--- config.mk ---
export PLATFORM = asap7
export DESIGN_NAME = iob_responder
export DESIGN_NICKNAME = d
export VERILOG_FILES = /design/src/rtl/iob_responder.sv
export SDC_FILE = /design/constraint.sdc
export NUM_CORES = 1
export LEC_CHECK = 0
export ABC_AREA = 1
export ABC_CLOCK_PERIOD_IN_PS = 380
export BUFFER_PORTS_ARGS = -buffer_cell BUFx4_ASAP7_75t_R
export CAP_MARGIN = 30
export CORE_ASPECT_RATIO = 1.5
export CORE_UTILIZATION = 55
export CORNER = BC
export CTS_CLUSTER_DIAMETER = 50
export CTS_CLUSTER_SIZE = 10
export DETAILED_ROUTE_END_ITERATION = 8
export PLACE_DENSITY_LB_ADDON = 0.05
export SLEW_MARGIN = 40
export SYNTH_ARGS = -nofsm -noshare
export SYNTH_HDL_FRONTEND = slang
export SYNTH_SLANG_ARGS = --single-unit
export TNS_END_PERCENT = 100
--- constraint.sdc ---
# times in ps, capacitances in fF
create_clock -name C16M -period 380 [get_ports C16M]
set_clock_uncertainty 15 [all_clocks]
set_input_delay 57 -clock C16M [delete_from_list [all_inputs] [get_ports C16M]]
set_output_delay 57 -clock C16M [all_outputs]
set_load 0.5 [all_outputs]
--- src/rtl/iob_responder.sv ---
// iob_responder: 68000-style PDS/IOB bus responder with DTACK/VPA termination; define IOB_BERR_EN for the bus-error timeout
module iob_responder #(
  parameter int WAIT_CYC = 2,
  parameter int TO_CYC   = 255,
  parameter int SYNC_LEN = 2
) (
  input  logic C16M,
  input  logic RES,
  input  logic E,
  input  logic nAS_IOB,
  input  logic nUDS_IOB,
  input  logic nLDS_IOB,
  input  logic nWE_IOB,
  input  logic nVMA_IOB,
  input  logic SEL,
  input  logic VSEL,
  input  logic LRDY,
  output logic nDTACK_IOB,
  output logic nVPA_IOB,
  output logic nBERR_IOB,
  output logic LRD,
  output logic LWR,
  output logic LU,
  output logic LL,
  output logic DinOE
);
  typedef enum logic [2:0] {sIdle, sAcc, sWait, sAck, sVpa, sEnd, sBerr} stateT;
  stateT state;
  logic [SYNC_LEN-1:0] asSh, vmaSh;
  logic [SYNC_LEN:0] eSh;
  logic [3:0] waitCnt;
  logic vmaSeen, vpaDone, toHit, asS, vmaS, eFall, busy;
  assign asS = asSh[SYNC_LEN-1];
  assign vmaS = vmaSh[SYNC_LEN-1];
  assign eFall = eSh[SYNC_LEN] && !eSh[SYNC_LEN-1];
  assign busy = state == sAcc || state == sWait || state == sVpa;
  always_ff @(posedge C16M or posedge RES)
    if (RES) begin
      asSh <= '1;
      vmaSh <= '1;
      eSh <= '0;
    end else begin
      asSh <= {asSh[SYNC_LEN-2:0], nAS_IOB};
      vmaSh <= {vmaSh[SYNC_LEN-2:0], nVMA_IOB};
      eSh <= {eSh[SYNC_LEN-1:0], E};
    end
`ifdef IOB_BERR_EN
  logic [7:0] toCnt;
  always_ff @(posedge C16M or posedge RES)
    if (RES) toCnt <= '0;
    else toCnt <= busy ? toCnt + 8'd1 : 8'd0;
  assign toHit = busy && toCnt == 8'(TO_CYC - 1);
`else
  assign toHit = 1'b0 && (TO_CYC > 0);
`endif
  always_ff @(posedge C16M or posedge RES)
    if (RES) begin
      state <= sIdle;
      nDTACK_IOB <= 1'b1;
      nVPA_IOB <= 1'b1;
      nBERR_IOB <= 1'b1;
      LRD <= 1'b0;
      LWR <= 1'b0;
      LU <= 1'b0;
      LL <= 1'b0;
      DinOE <= 1'b0;
      waitCnt <= '0;
      vmaSeen <= 1'b0;
      vpaDone <= 1'b0;
    end else begin
      LRD <= 1'b0;
      LWR <= 1'b0;
      case (state)
        sIdle: if (!asS && (SEL || VSEL)) begin
          state <= SEL ? sAcc : sVpa;
          nVPA_IOB <= SEL;
          LRD <= SEL && nWE_IOB;
          LWR <= SEL && !nWE_IOB;
          LU <= SEL ? !nUDS_IOB : LU;
          LL <= SEL ? !nLDS_IOB : LL;
          DinOE <= nWE_IOB;
          vmaSeen <= 1'b0;
          vpaDone <= 1'b0;
        end
        sAcc, sWait, sVpa: if (asS) begin
          state <= (state == sVpa && vpaDone) ? sEnd : sIdle;
          nVPA_IOB <= 1'b1;
          DinOE <= 1'b0;
        end else if (toHit) begin
          state <= sBerr;
          nBERR_IOB <= 1'b0;
          nVPA_IOB <= 1'b1;
          DinOE <= 1'b0;
        end else if (state == sAcc) begin
          state <= sWait;
          waitCnt <= 4'(WAIT_CYC);
        end else if (state == sWait) begin
          waitCnt <= waitCnt - {3'b0, waitCnt != 4'd0};
          if (waitCnt == 4'd0 && LRDY) begin
            state <= sAck;
            nDTACK_IOB <= 1'b0;
          end
        end else begin
          // VMA only has to be seen once; the strobe waits for the next E fall
          vmaSeen <= vmaSeen || !vmaS;
          if (!vpaDone && (vmaSeen || !vmaS) && eFall) begin
            vpaDone <= 1'b1;
            LRD <= nWE_IOB;
            LWR <= !nWE_IOB;
            LU <= !nUDS_IOB;
            LL <= !nLDS_IOB;
          end
        end
        sAck, sBerr: if (asS) begin
          state <= sEnd;
          nDTACK_IOB <= 1'b1;
          nBERR_IOB <= 1'b1;
          DinOE <= 1'b0;
        end
        default: state <= sIdle;
      endcase
    end
endmodule
# Word level (Yosys, flattened, before mapping)
# Index checks and enable logic that the tools add are counted.
# op_classes
n_addsub	1
muxes	58
bitwise_logic	1
n_reduce_logical	35
n_eq_ne	18
# op_table
operator	count
two-way mux 1 bit	38
two-way mux 3 bit	8
inequality test 2 bit (second input constant)	10
case mux 1 bit (2 select lines)	9
AND reduction 6 bit	2
case mux 3 bit (3 select lines)	1
AND reduction 3 bit	3
logical AND 1 bit	8
two-way mux 4 bit	2
inequality test 4 bit (second input constant)	2
zero test 1 bit	7
AND reduction 7 bit	1
equality test 3 x 2 -> 1 bit (second input constant)	2
equality test 3 bit (second input constant)	2
nonzero test 2 bit	3
AND reduction 5 bit	1
OR reduction 5 bit	1
zero test 4 bit	1
AND reduction 4 bit	1
nonzero test 4 bit	1
subtractor 4 x 1 -> 4 bit	1
equality test 3 x 1 -> 1 bit (second input constant)	1
zero test 3 bit	1
nonzero test 3 bit	1
other kinds (5)	6
# word_totals
elab_cells	127
input_bits	11
register_bits	23
out_inout_bits	8

# Logic depth before layout (Yosys ltp)
# Gate-level depths: netlist (run 1).
# logic_depth
ltp_word	9
depth_mapped	9

# Worst setup path after synthesis (run 1)
# OpenSTA, ideal clock, no wires.
# synth_timing
path_kind	register to register
startpoint	reg state[2]
endpoint	reg state[0]
stages_incl_launch_ff	9
arrival_time_ps	158.2
setup_ps	15.0
slack_ps	191.8
cell_sequence	DFFASRHQNx1 -> BUFx12f -> NAND2x2 -> NOR2x2 -> NAND2x2 -> OAI21x1 -> AOI21x1 -> NAND2x1 -> NAND2x1
# synth_via
elab_chain_len	5
elab_cells_between_ends	18
classes_between	9 x eq/ne; 4 x mux; 5 x reduce/logical
# synth_lines
item	line_no	rtl
start: declaration	28	stateT state;
start signal: assignment	58	state <= sIdle;
start signal: assignment	75	state <= SEL ? sAcc : sVpa;
start signal: assignment	86	state <= (state == sVpa && vpaDone) ? sEnd : sIdle;
equality test 3 bit	73, 86	
logical AND 1 bit	86	
two-way mux 3 bit	86	
two-way mux 3 bit	85	sAcc, sWait, sVpa: if (asS) begin
case mux 3 bit (3 select lines)	73	case (state)
# Parallel ways exist; a longest one is shown, timed or not.
# A chain may end at the register's enable or synchronous reset.

# Final worst setup path (run 1)
# layout_timing
startpoint	reg state[0]
endpoint	reg state[0]
# The elaborated chain is that of the path after synthesis.

==> results of run 1 <==
-- how the worst max path moves through the flow --
stage	endpoint	slack, ps	startpoint
2_1_floorplan	state[0]	192	state[2]
3_3_place_gp	waitCnt[2]	153	state[0]
3_5_place_dp	waitCnt[2]	149	state[0]
4_1_cts	waitCnt[2]	146	state[0]
5_1_grt	state[0]	139	state[0]
6_report	state[0]	144	state[0]
-- layer usage --
| metal | GRT usage [%] | vias to the layer above | share of wire (%) |
|---|---|---|---|
| M1 | - | 559 | - |
| M3 | 16.0 | 42 | 59 |
| M7 | 0 | - | 0 |
| M2 | 12.2 | 784 | 31 |
| M4 | 1.45 | 18 | 4.7 |
| M5 | 3.06 | 0 | 4.4 |
| M6 | 0 | 0 | 0 |
-- critical path: cells and delay by family, from the launching register on --
family             cells  cell delay, ps
and+or+nand+nor        5              91
DFF                    1              84
AOI/OAI and AO/OA      2              32
-- cell type report --
class,instances,area share [%]
Clock buffer,3,0.837
Clock inverter,1,0.335
Inverter,34,6.30
Multi-Input combinational cell,103,42.3
Sequential cell,23,33.4
Tap cell,56,6.25
Tie cell,24,4.02
Timing Repair Buffer,17,6.64
-- sequential cells by signal (all words and copies together), names as in the netlist, 2 cells and up --
register / count
asSh: 2
eSh: 3
state: 3
vmaSh: 2
waitCnt: 4
-- synthesized netlist by cell type --
cell type    instances
BUFx3                1
NOR3x1               3
BUFx4f               1
NAND3x1              2
INVx4                1
INVx1               29
XOR2x2               1
AOI211x1             1
OR4x1                2
AND2x2               5
AND4x1               1
BUFx12f              2
AND3x1               1
NAND2x2              2
AOI21x1             12
OAI21x1             15
AO21x1               3
XNOR2x2              1
NOR2x2               3
TIEHIx1              1
BUFx2                1
INVx6                1
DFFASRHQNx1         23
INVx2                3
NAND2x1             29
NAND3x2              1
OAI22x1              2
NOR2x1              19
-- power by group --
group	leakage (nW)	internal (mW)	total (mW)	switching (mW)
combinational	9.17	0.123	0.331	0.209
sequential	2.59	0.113	0.153	0.0406
clock	0.196	0.0127	0.0425	0.0299
-- logic make-up (layout without fill, tap and decap cells) --
kind of cell,Yosys count,count (layout),share of synthesized area [%]
buffers and inverters,39,55,11.0
AOI/OAI and AO/OA,33,33,17.4
DFF,23,23,39.2
and+or+nand+nor,68,68,30.8
xor gates and xnor gates,2,2,1.44
other,1,24,0.196
==> metrics.cfg, run 1 <==
[global_route]
grt_usage_pct=6.85
grt_pass1_vias=1439
grt_max_degree=24
grt_overflow=0
grt_pass1_wl_um=611

[power]
leakagePower_nw=12.0
power_mw=0.527
peakVddDrop_v=0.00733
power_density_nw_per_um2=20200

[hold_path]
hold_path.class=in2reg
hold_depth=1
min_to=vmaSh[0]
hold_start=nVMA_IOB

[clock_tree]
cts_tree=built
cts_buffers=3
cts_sinks=23
cts_setup_buffers=0
htree_levels=1
cts_root_buffer=BUFx2
clk_latency_ps=37
cts_buffer_depth=2
holdBufCountCts=0
cts.clk_slew.worst_paths_ps=31
cts_resized=0

[logic_synthesis]
synthTopCellsByArea=DFFASRHQNx1 (39%), NAND2x1 (11%), OAI21x1 (7.9%)
ys_seq_area_share_pct=39.2
ys_types=28
yosys_warnings=1
syn_area_um2=22.3
syn_inst=166
synth_top_area_share_pct=39.2
ys_ff_latch=23
synth_top_area_cell=DFFASRHQNx1
syn_area_per_cell_um2=0.134

[final_layout]
fillers=240
final_cell_mix=INVx1 (29), NAND2x1 (29), TIEHIx1 (24), DFFASRHQNx1 (23), NOR2x1 (19)
seq_area_um2=8.72
area_delta_synth_final_pct=17.4
n_antenna_cell=0
fin_nets=217
final_util_pct=67.4
final_cell_area_um2=26.1
finalNonFillerCells=261
multi_input_area_um2=11.1
drive_gt1_share_pct=19.0

[sta]
finalCritPeriodShare_pct=62.2
slew_violations=0
relSlewSlack_pct=52.6
tns_ps=0
fin_crit_ps=236
worst_pin_slew_ps=152
max_freq_mhz=4230
hold_slack_ps=5.40
hold_viol_final=0
setup_viol=0
worst_slack_ps=144
rsz0062_at_grt=false

[route]
final_antenna_net_count=0
vias_per_cell=5.38
drt_wl_total_um=365
dr_wl_m3_um=216
m2Wirelength_um=114
wl_per_cell_um=1.40
vias=1403
drc_errors=0
dr_wl_m4_um=17
first_pass_iters=2
drtIter0Drc=40

[setup_path]
cp-start-kind=register
cp_slowest_cell=DFFASRHQNx1
reg2reg_slack_ps=144
rr_endpoint=state[0]
critPathArrivalTime_ps=248
worstPathMaxFanout=9
r2r_cells=7
crit_type=reg2reg
timing.rr.start=state[0]
end_kind=register
cp.required_ps=392
cp_slowest_stage_delay_ps=84
worstPathCellList=NAND2x2 -> NOR2x2 -> NAND2x2 -> OAI21x1 -> AOI21x1 -> NAND2x1 -> NAND2x1

[die]
initial_core_util_pct=57.4
fp.dieW_um=7.19
rows=28
die_area_um2=70.4
core_area_um2=38.8
ios=19
die_y_um=9.79

[placed_design]
dp_cells=257
dpl_cell_area_um2=25.8
io_buffers=17
gp_congestion=0.502
place_ws_ps=149
dp_hpwl_um=302

[run_status]
status=completed

[flow_run]
maxCapViolCount=0

Note: power is estimated with default switching activity, not from simulation.
==> run 2, diff against run 1 <==
--- a/config.mk
+++ b/config.mk
@@ -6,11 +6,11 @@
 export NUM_CORES = 1
 export LEC_CHECK = 0
 export ABC_AREA = 1
-export ABC_CLOCK_PERIOD_IN_PS = 380
+export ABC_CLOCK_PERIOD_IN_PS = 200
 export BUFFER_PORTS_ARGS = -buffer_cell BUFx4_ASAP7_75t_R
 export CAP_MARGIN = 30
 export CORE_ASPECT_RATIO = 1.5
-export CORE_UTILIZATION = 55
+export CORE_UTILIZATION = 53
 export CORNER = BC
 export CTS_CLUSTER_DIAMETER = 50
 export CTS_CLUSTER_SIZE = 10
==> constraint.sdc (replaced) <==
# times in ps, capacitances in fF
create_clock -name C16M -period 200 [get_ports C16M]
set_clock_uncertainty 15 [all_clocks]
set_input_delay 30 -clock C16M [delete_from_list [all_inputs] [get_ports C16M]]
set_output_delay 30 -clock C16M [all_outputs]
set_load 0.5 [all_outputs]
==> metrics.cfg, run 2 (synthesis gave the netlist of run 1 again) <==
[setup_path]
crit_type=reg2reg
cp.buffers_inverters=2
cp_slowest_cell=DFFASRHQNx1
end_kind=register
critPathArrivalTime_ps=208
cp.required_ps=211
cp_slowest_stage_delay_ps=47
cp_top_family=simple AND/OR/NAND/NOR gates
worstPathMaxFanout=7
cp-start-kind=register
worstPathCellList=BUFx6f -> NAND2x2 -> NOR2x2 -> NAND2x2 -> INVx4 -> NOR2x2 -> OAI21x1 -> AOI21x1

[clock_tree]
htree_levels=1
cts_sinks=23
clk_latency_ps=37
cts_root_buffer=BUFx2
cts.clk_slew.worst_paths_ps=30
cts_buffer_depth=2
cts_tree=built
cts_buffers=3

[die]
ios=19
core_area_um2=41.0
fp.dieW_um=7.29
die_y_um=9.94
rows=29
initial_core_util_pct=54.3
die_area_um2=72.5

[route]
drtIter0Drc=13
wl_per_cell_um=1.29
drc_errors=0
vias=1537
dr_wl_m3_um=221
m2Wirelength_um=120
dr_wl_m4_um=22
drt_wl_total_um=382
final_antenna_net_count=0
first_pass_iters=2
vias_per_cell=5.21

[power]
internal-power_mw=0.569
p_comb_share_pct=71.2
power_density_nw_per_um2=38700
power_mw=1.12
p_clk_share_pct=7.3
power.net_switching_mw=0.555
swShare_pct=49.4
pwr-share-seq_pct=21.6
peakVddDrop_v=0.0140
leakagePower_nw=14.3

[final_layout]
fin_nets=249
top_register=waitCnt
final_cell_area_um2=29.0
top_regs=waitCnt x4, eSh x3, state x3
fillers=235
n_antenna_cell=0
final_cell_mix=INVx1 (29), NAND2x1 (29), TIEHIx1 (24), DFFASRHQNx1 (23), NOR2x1 (19)
finalNonFillerCells=295
drive_gt1_share_pct=30.0
area_delta_synth_final_pct=30.3
largest_reg_flops=4

[placed_design]
io_buffers=17
dp_cells=267
dp_hpwl_um=313
dpl_cell_area_um2=26.7
gp_congestion=0.515

[run_status]
status=completed

[sta]
fin_crit_ps=197
relSlewSlack_pct=71.0
slew_violations=0
setup_viol=0
hold_viol_final=0
max_freq_mhz=5080
worst_pin_slew_ps=92.6
rsz0062_at_grt=true
finalCritPeriodShare_pct=98.5

[global_route]
grt_max_degree=15
grt_usage_pct=6.94
grt_overflow=0
grt_pass1_wl_um=634
grt_pass1_vias=1506

[flow_run]
maxCapViolCount=0

[hold_path]
hold_path.class=in2reg

-- run 2: cell count changes in the layout (fill, tap and decap cells not counted) --
cell / before / now
BUFx3: 0 / 18
BUFx2: 3 / 14
BUFx6f: 0 / 3
-- run 2: power by group through the flow --
stage               clock, mW  combinational (mW)  sequential, mW
global placement            0               0.697           0.253
detailed placement          0               0.704           0.254
global route           0.0862               0.834           0.245
CTS                    0.0833               0.731           0.243
finish                 0.0816               0.800           0.242
floorplan                   0               0.621           0.251
-- run 2: routing by layer --
metal	part of all wire [%]	up-vias	GRT usage, %
M1	-	623	-
M2	31	839	13.1
M3	58	56	15.9
M4	5.8	19	1.67
M5	4.2	0	2.57
M6	0	0	0
M7	0	-	0
-- run 2: final cells by class --
cell class	count	area [µm²]	share of cell area, %
tie	24	1.05	3.62
multi-input combinational	103	11.1	38.1
sequential	23	8.72	30.1
clock inverter	1	0.0875	0.302
inverter	34	1.65	5.68
clock buffer	3	0.219	0.754
timing repair buffer	49	4.55	15.7
tap	58	1.69	5.83
-- run 2: final timing paths --
path | from | endpoint | slack (ps) | cells after the start
setup / recovery | state[0] | state[1] | 3 | 8
hold / removal | SEL | state[2] | 1 | 4
setup reg to reg | state[0] | state[1] | 3 | 8
hold reg to reg | eSh[0] | eSh[1] | 14 | 1
max in group asynchronous | RES | state[2] | 104 | 4
min in group asynchronous | RES | LU | 9 | 3
-- run 2: metrics by stage --
| step | TNS, ps | utilization [%] | setup WS (ps) | hold slack [ps] |
|---|---|---|---|---|
| global route | -7.63 | 70.7 | -2.18 | 1.35 |
| global placement | 0 | 65.1 | 4.42 | 16.0 |
| detailed placement | 0 | 65.1 | 0.531 | 16.7 |
| finish | 0 | 70.7 | 3.08 | 1.43 |
| CTS | 0 | 68.4 | 1.73 | 2.20 |
| floorplan | 0 | - | 11.8 | 5.03 |
-- run 2: repair_timing --
item,4_1_cts,5_1_grt
hold buffers,11,0
setup endpoints to repair,3,10
pin swaps,0,15
resized for setup,0,0
setup buffers,2,11
endpoints found under the hold margin,12,0
-- run 2: tightest hold or removal path: cells and delay by family --
kind,cells,cell delay [ps]
AO/OA/AOI/OAI,1,7
buffers and inverters,1,17
AND/OR/NAND/NOR,2,12
==> run 3, diff against run 2 <==
--- a/config.mk
+++ b/config.mk
@@ -15,7 +15,7 @@
 export CTS_CLUSTER_DIAMETER = 50
 export CTS_CLUSTER_SIZE = 10
 export DETAILED_ROUTE_END_ITERATION = 8
-export PLACE_DENSITY_LB_ADDON = 0.05
+export PLACE_DENSITY_LB_ADDON = 0.3
 export SLEW_MARGIN = 40
 export SYNTH_ARGS = -nofsm -noshare
 export SYNTH_HDL_FRONTEND = slang
==> metrics.cfg, run 3 (synthesis gave the netlist of run 1 again) <==
[die]
die_area_um2=72.5
ios=19
initial_core_util_pct=54.3
core_area_um2=41.0
rows=29
fp.dieW_um=7.29
die_y_um=9.94

[placed_design]
gp_congestion=0.551
dpl_cell_area_um2=26.8
dp_hpwl_um=324
io_buffers=17

[power]
p_clk_share_pct=7.2
swShare_pct=49.9
peakVddDrop_v=0.0150
p_comb_share_pct=70.9
power.net_switching_mw=0.559
power_density_nw_per_um2=38700
pwr-share-seq_pct=21.9
leakagePower_nw=14.4
internal-power_mw=0.562

[hold_path]
hold_depth=4
hold_path.class=in2reg

[sta]
fin_crit_ps=196
setup_viol=0
relSlewSlack_pct=67.1
max_freq_mhz=5100
hold_viol_final=0
hold_slack_ps=2.63
finalCritPeriodShare_pct=98.1
worst_pin_slew_ps=105
rsz0062_at_grt=true
tns_ps=0
slew_violations=0

[setup_path]
worstPathMaxFanout=5
cp.required_ps=208
end_kind=register
critPathArrivalTime_ps=205
r2r_cells=7
cp-start-kind=register
crit_type=reg2reg

[clock_tree]
cts_buffer_depth=2
cts_resized=0
cts_tree=built
htree_levels=1
cts_root_buffer=BUFx2
cts_sinks=23
cts_buffers=3
clk_latency_ps=37
cts.clk_slew.worst_paths_ps=31

[global_route]
grt_pass1_vias=1527
grt_pass1_wl_um=654
grt_overflow=0
grt_max_degree=16
grt_usage_pct=7.08

[run_status]
status=completed

[route]
vias=1555
wl_per_cell_um=1.33
drc_errors=0
first_pass_iters=2
drtIter0Drc=11
drt_wl_total_um=393
final_antenna_net_count=0
vias_per_cell=5.27

[final_layout]
fin_nets=249
final_cell_mix=INVx1 (29), NAND2x1 (29), TIEHIx1 (24), DFFASRHQNx1 (23), NOR2x1 (19)
top_register=waitCnt
largest_reg_flops=4
n_antenna_cell=0
area_delta_synth_final_pct=30.3
final_cell_area_um2=29.0
drive_gt1_share_pct=30.0
top_regs=waitCnt x4, eSh x3, state x3

[flow_run]
maxCapViolCount=0

==> run 3: per-layer routing <==
metal	up-vias	GRT usage (%)	part of all wire (%)	routed length [µm]
M7	-	0	0	0
M6	0	0	0	0
M5	0	2.52	3.3	13
M4	15	1.85	7.9	31
M3	65	15.6	56	219
M2	852	14.2	33	129
M1	623	-	-	-
==> run 3: worst paths after layout <==
path | from | endpoint | slack, ps
max | state[2] | vpaDone | 4
min | SEL | state[2] | 3
max reg2reg | state[2] | vpaDone | 4
min reg2reg | asSh[0] | asSh[1] | 17
max in group asynchronous | RES | state[1] | 98
min in group asynchronous | RES | LU | 11
==> run 3: layout make-up <==
type	instances	area [µm²]
tie	24	1.05
clock buffer	3	0.219
fill	235	12.0
sequential	23	8.72
tap	58	1.69
inverter	34	1.65
multi-input combinational	103	11.1
clock inverter	1	0.0875
timing repair buffer	49	4.55
==> run 3: timing repair <==
item	4_1_cts	5_1_grt
hold endpoints to repair	7	2
setup endpoints to repair	9	6
setup buffers	6	5
pin swaps	0	8
hold buffers	10	1
==> run 3: worst max-delay path: stages, from the launching register on <==
cell and delay (ps):
DFFASRHQNx1 50, BUFx6f 18, XNOR2x2 28, OAI21x1 20, INVx2 15, AOI21x1 16, NAND2x1 9, AOI21x1 10
==> run 3: stage by stage <==
step                      power, mW  setup WS, ps  std cells  util, %
after global routing           1.16         -2.05        295     70.7
after CTS                      1.09          3.15        289     69.5
after floorplan               0.872          11.8        189        -
final                          1.12          3.74        295     70.7
after global placement        0.956         -2.08        269     65.4
after detailed placement      0.966         -6.06        269     65.4
==> run 3: power groups by stage <==
| stage | registers (mW) | clock network (mW) | logic (mW) |
|---|---|---|---|
| floorplan | 0.251 | 0 | 0.621 |
| global placement | 0.268 | 0 | 0.689 |
| finish | 0.246 | 0.0812 | 0.795 |
| global route | 0.249 | 0.0862 | 0.826 |
| CTS | 0.246 | 0.0829 | 0.761 |
| detailed placement | 0.270 | 0 | 0.696 |
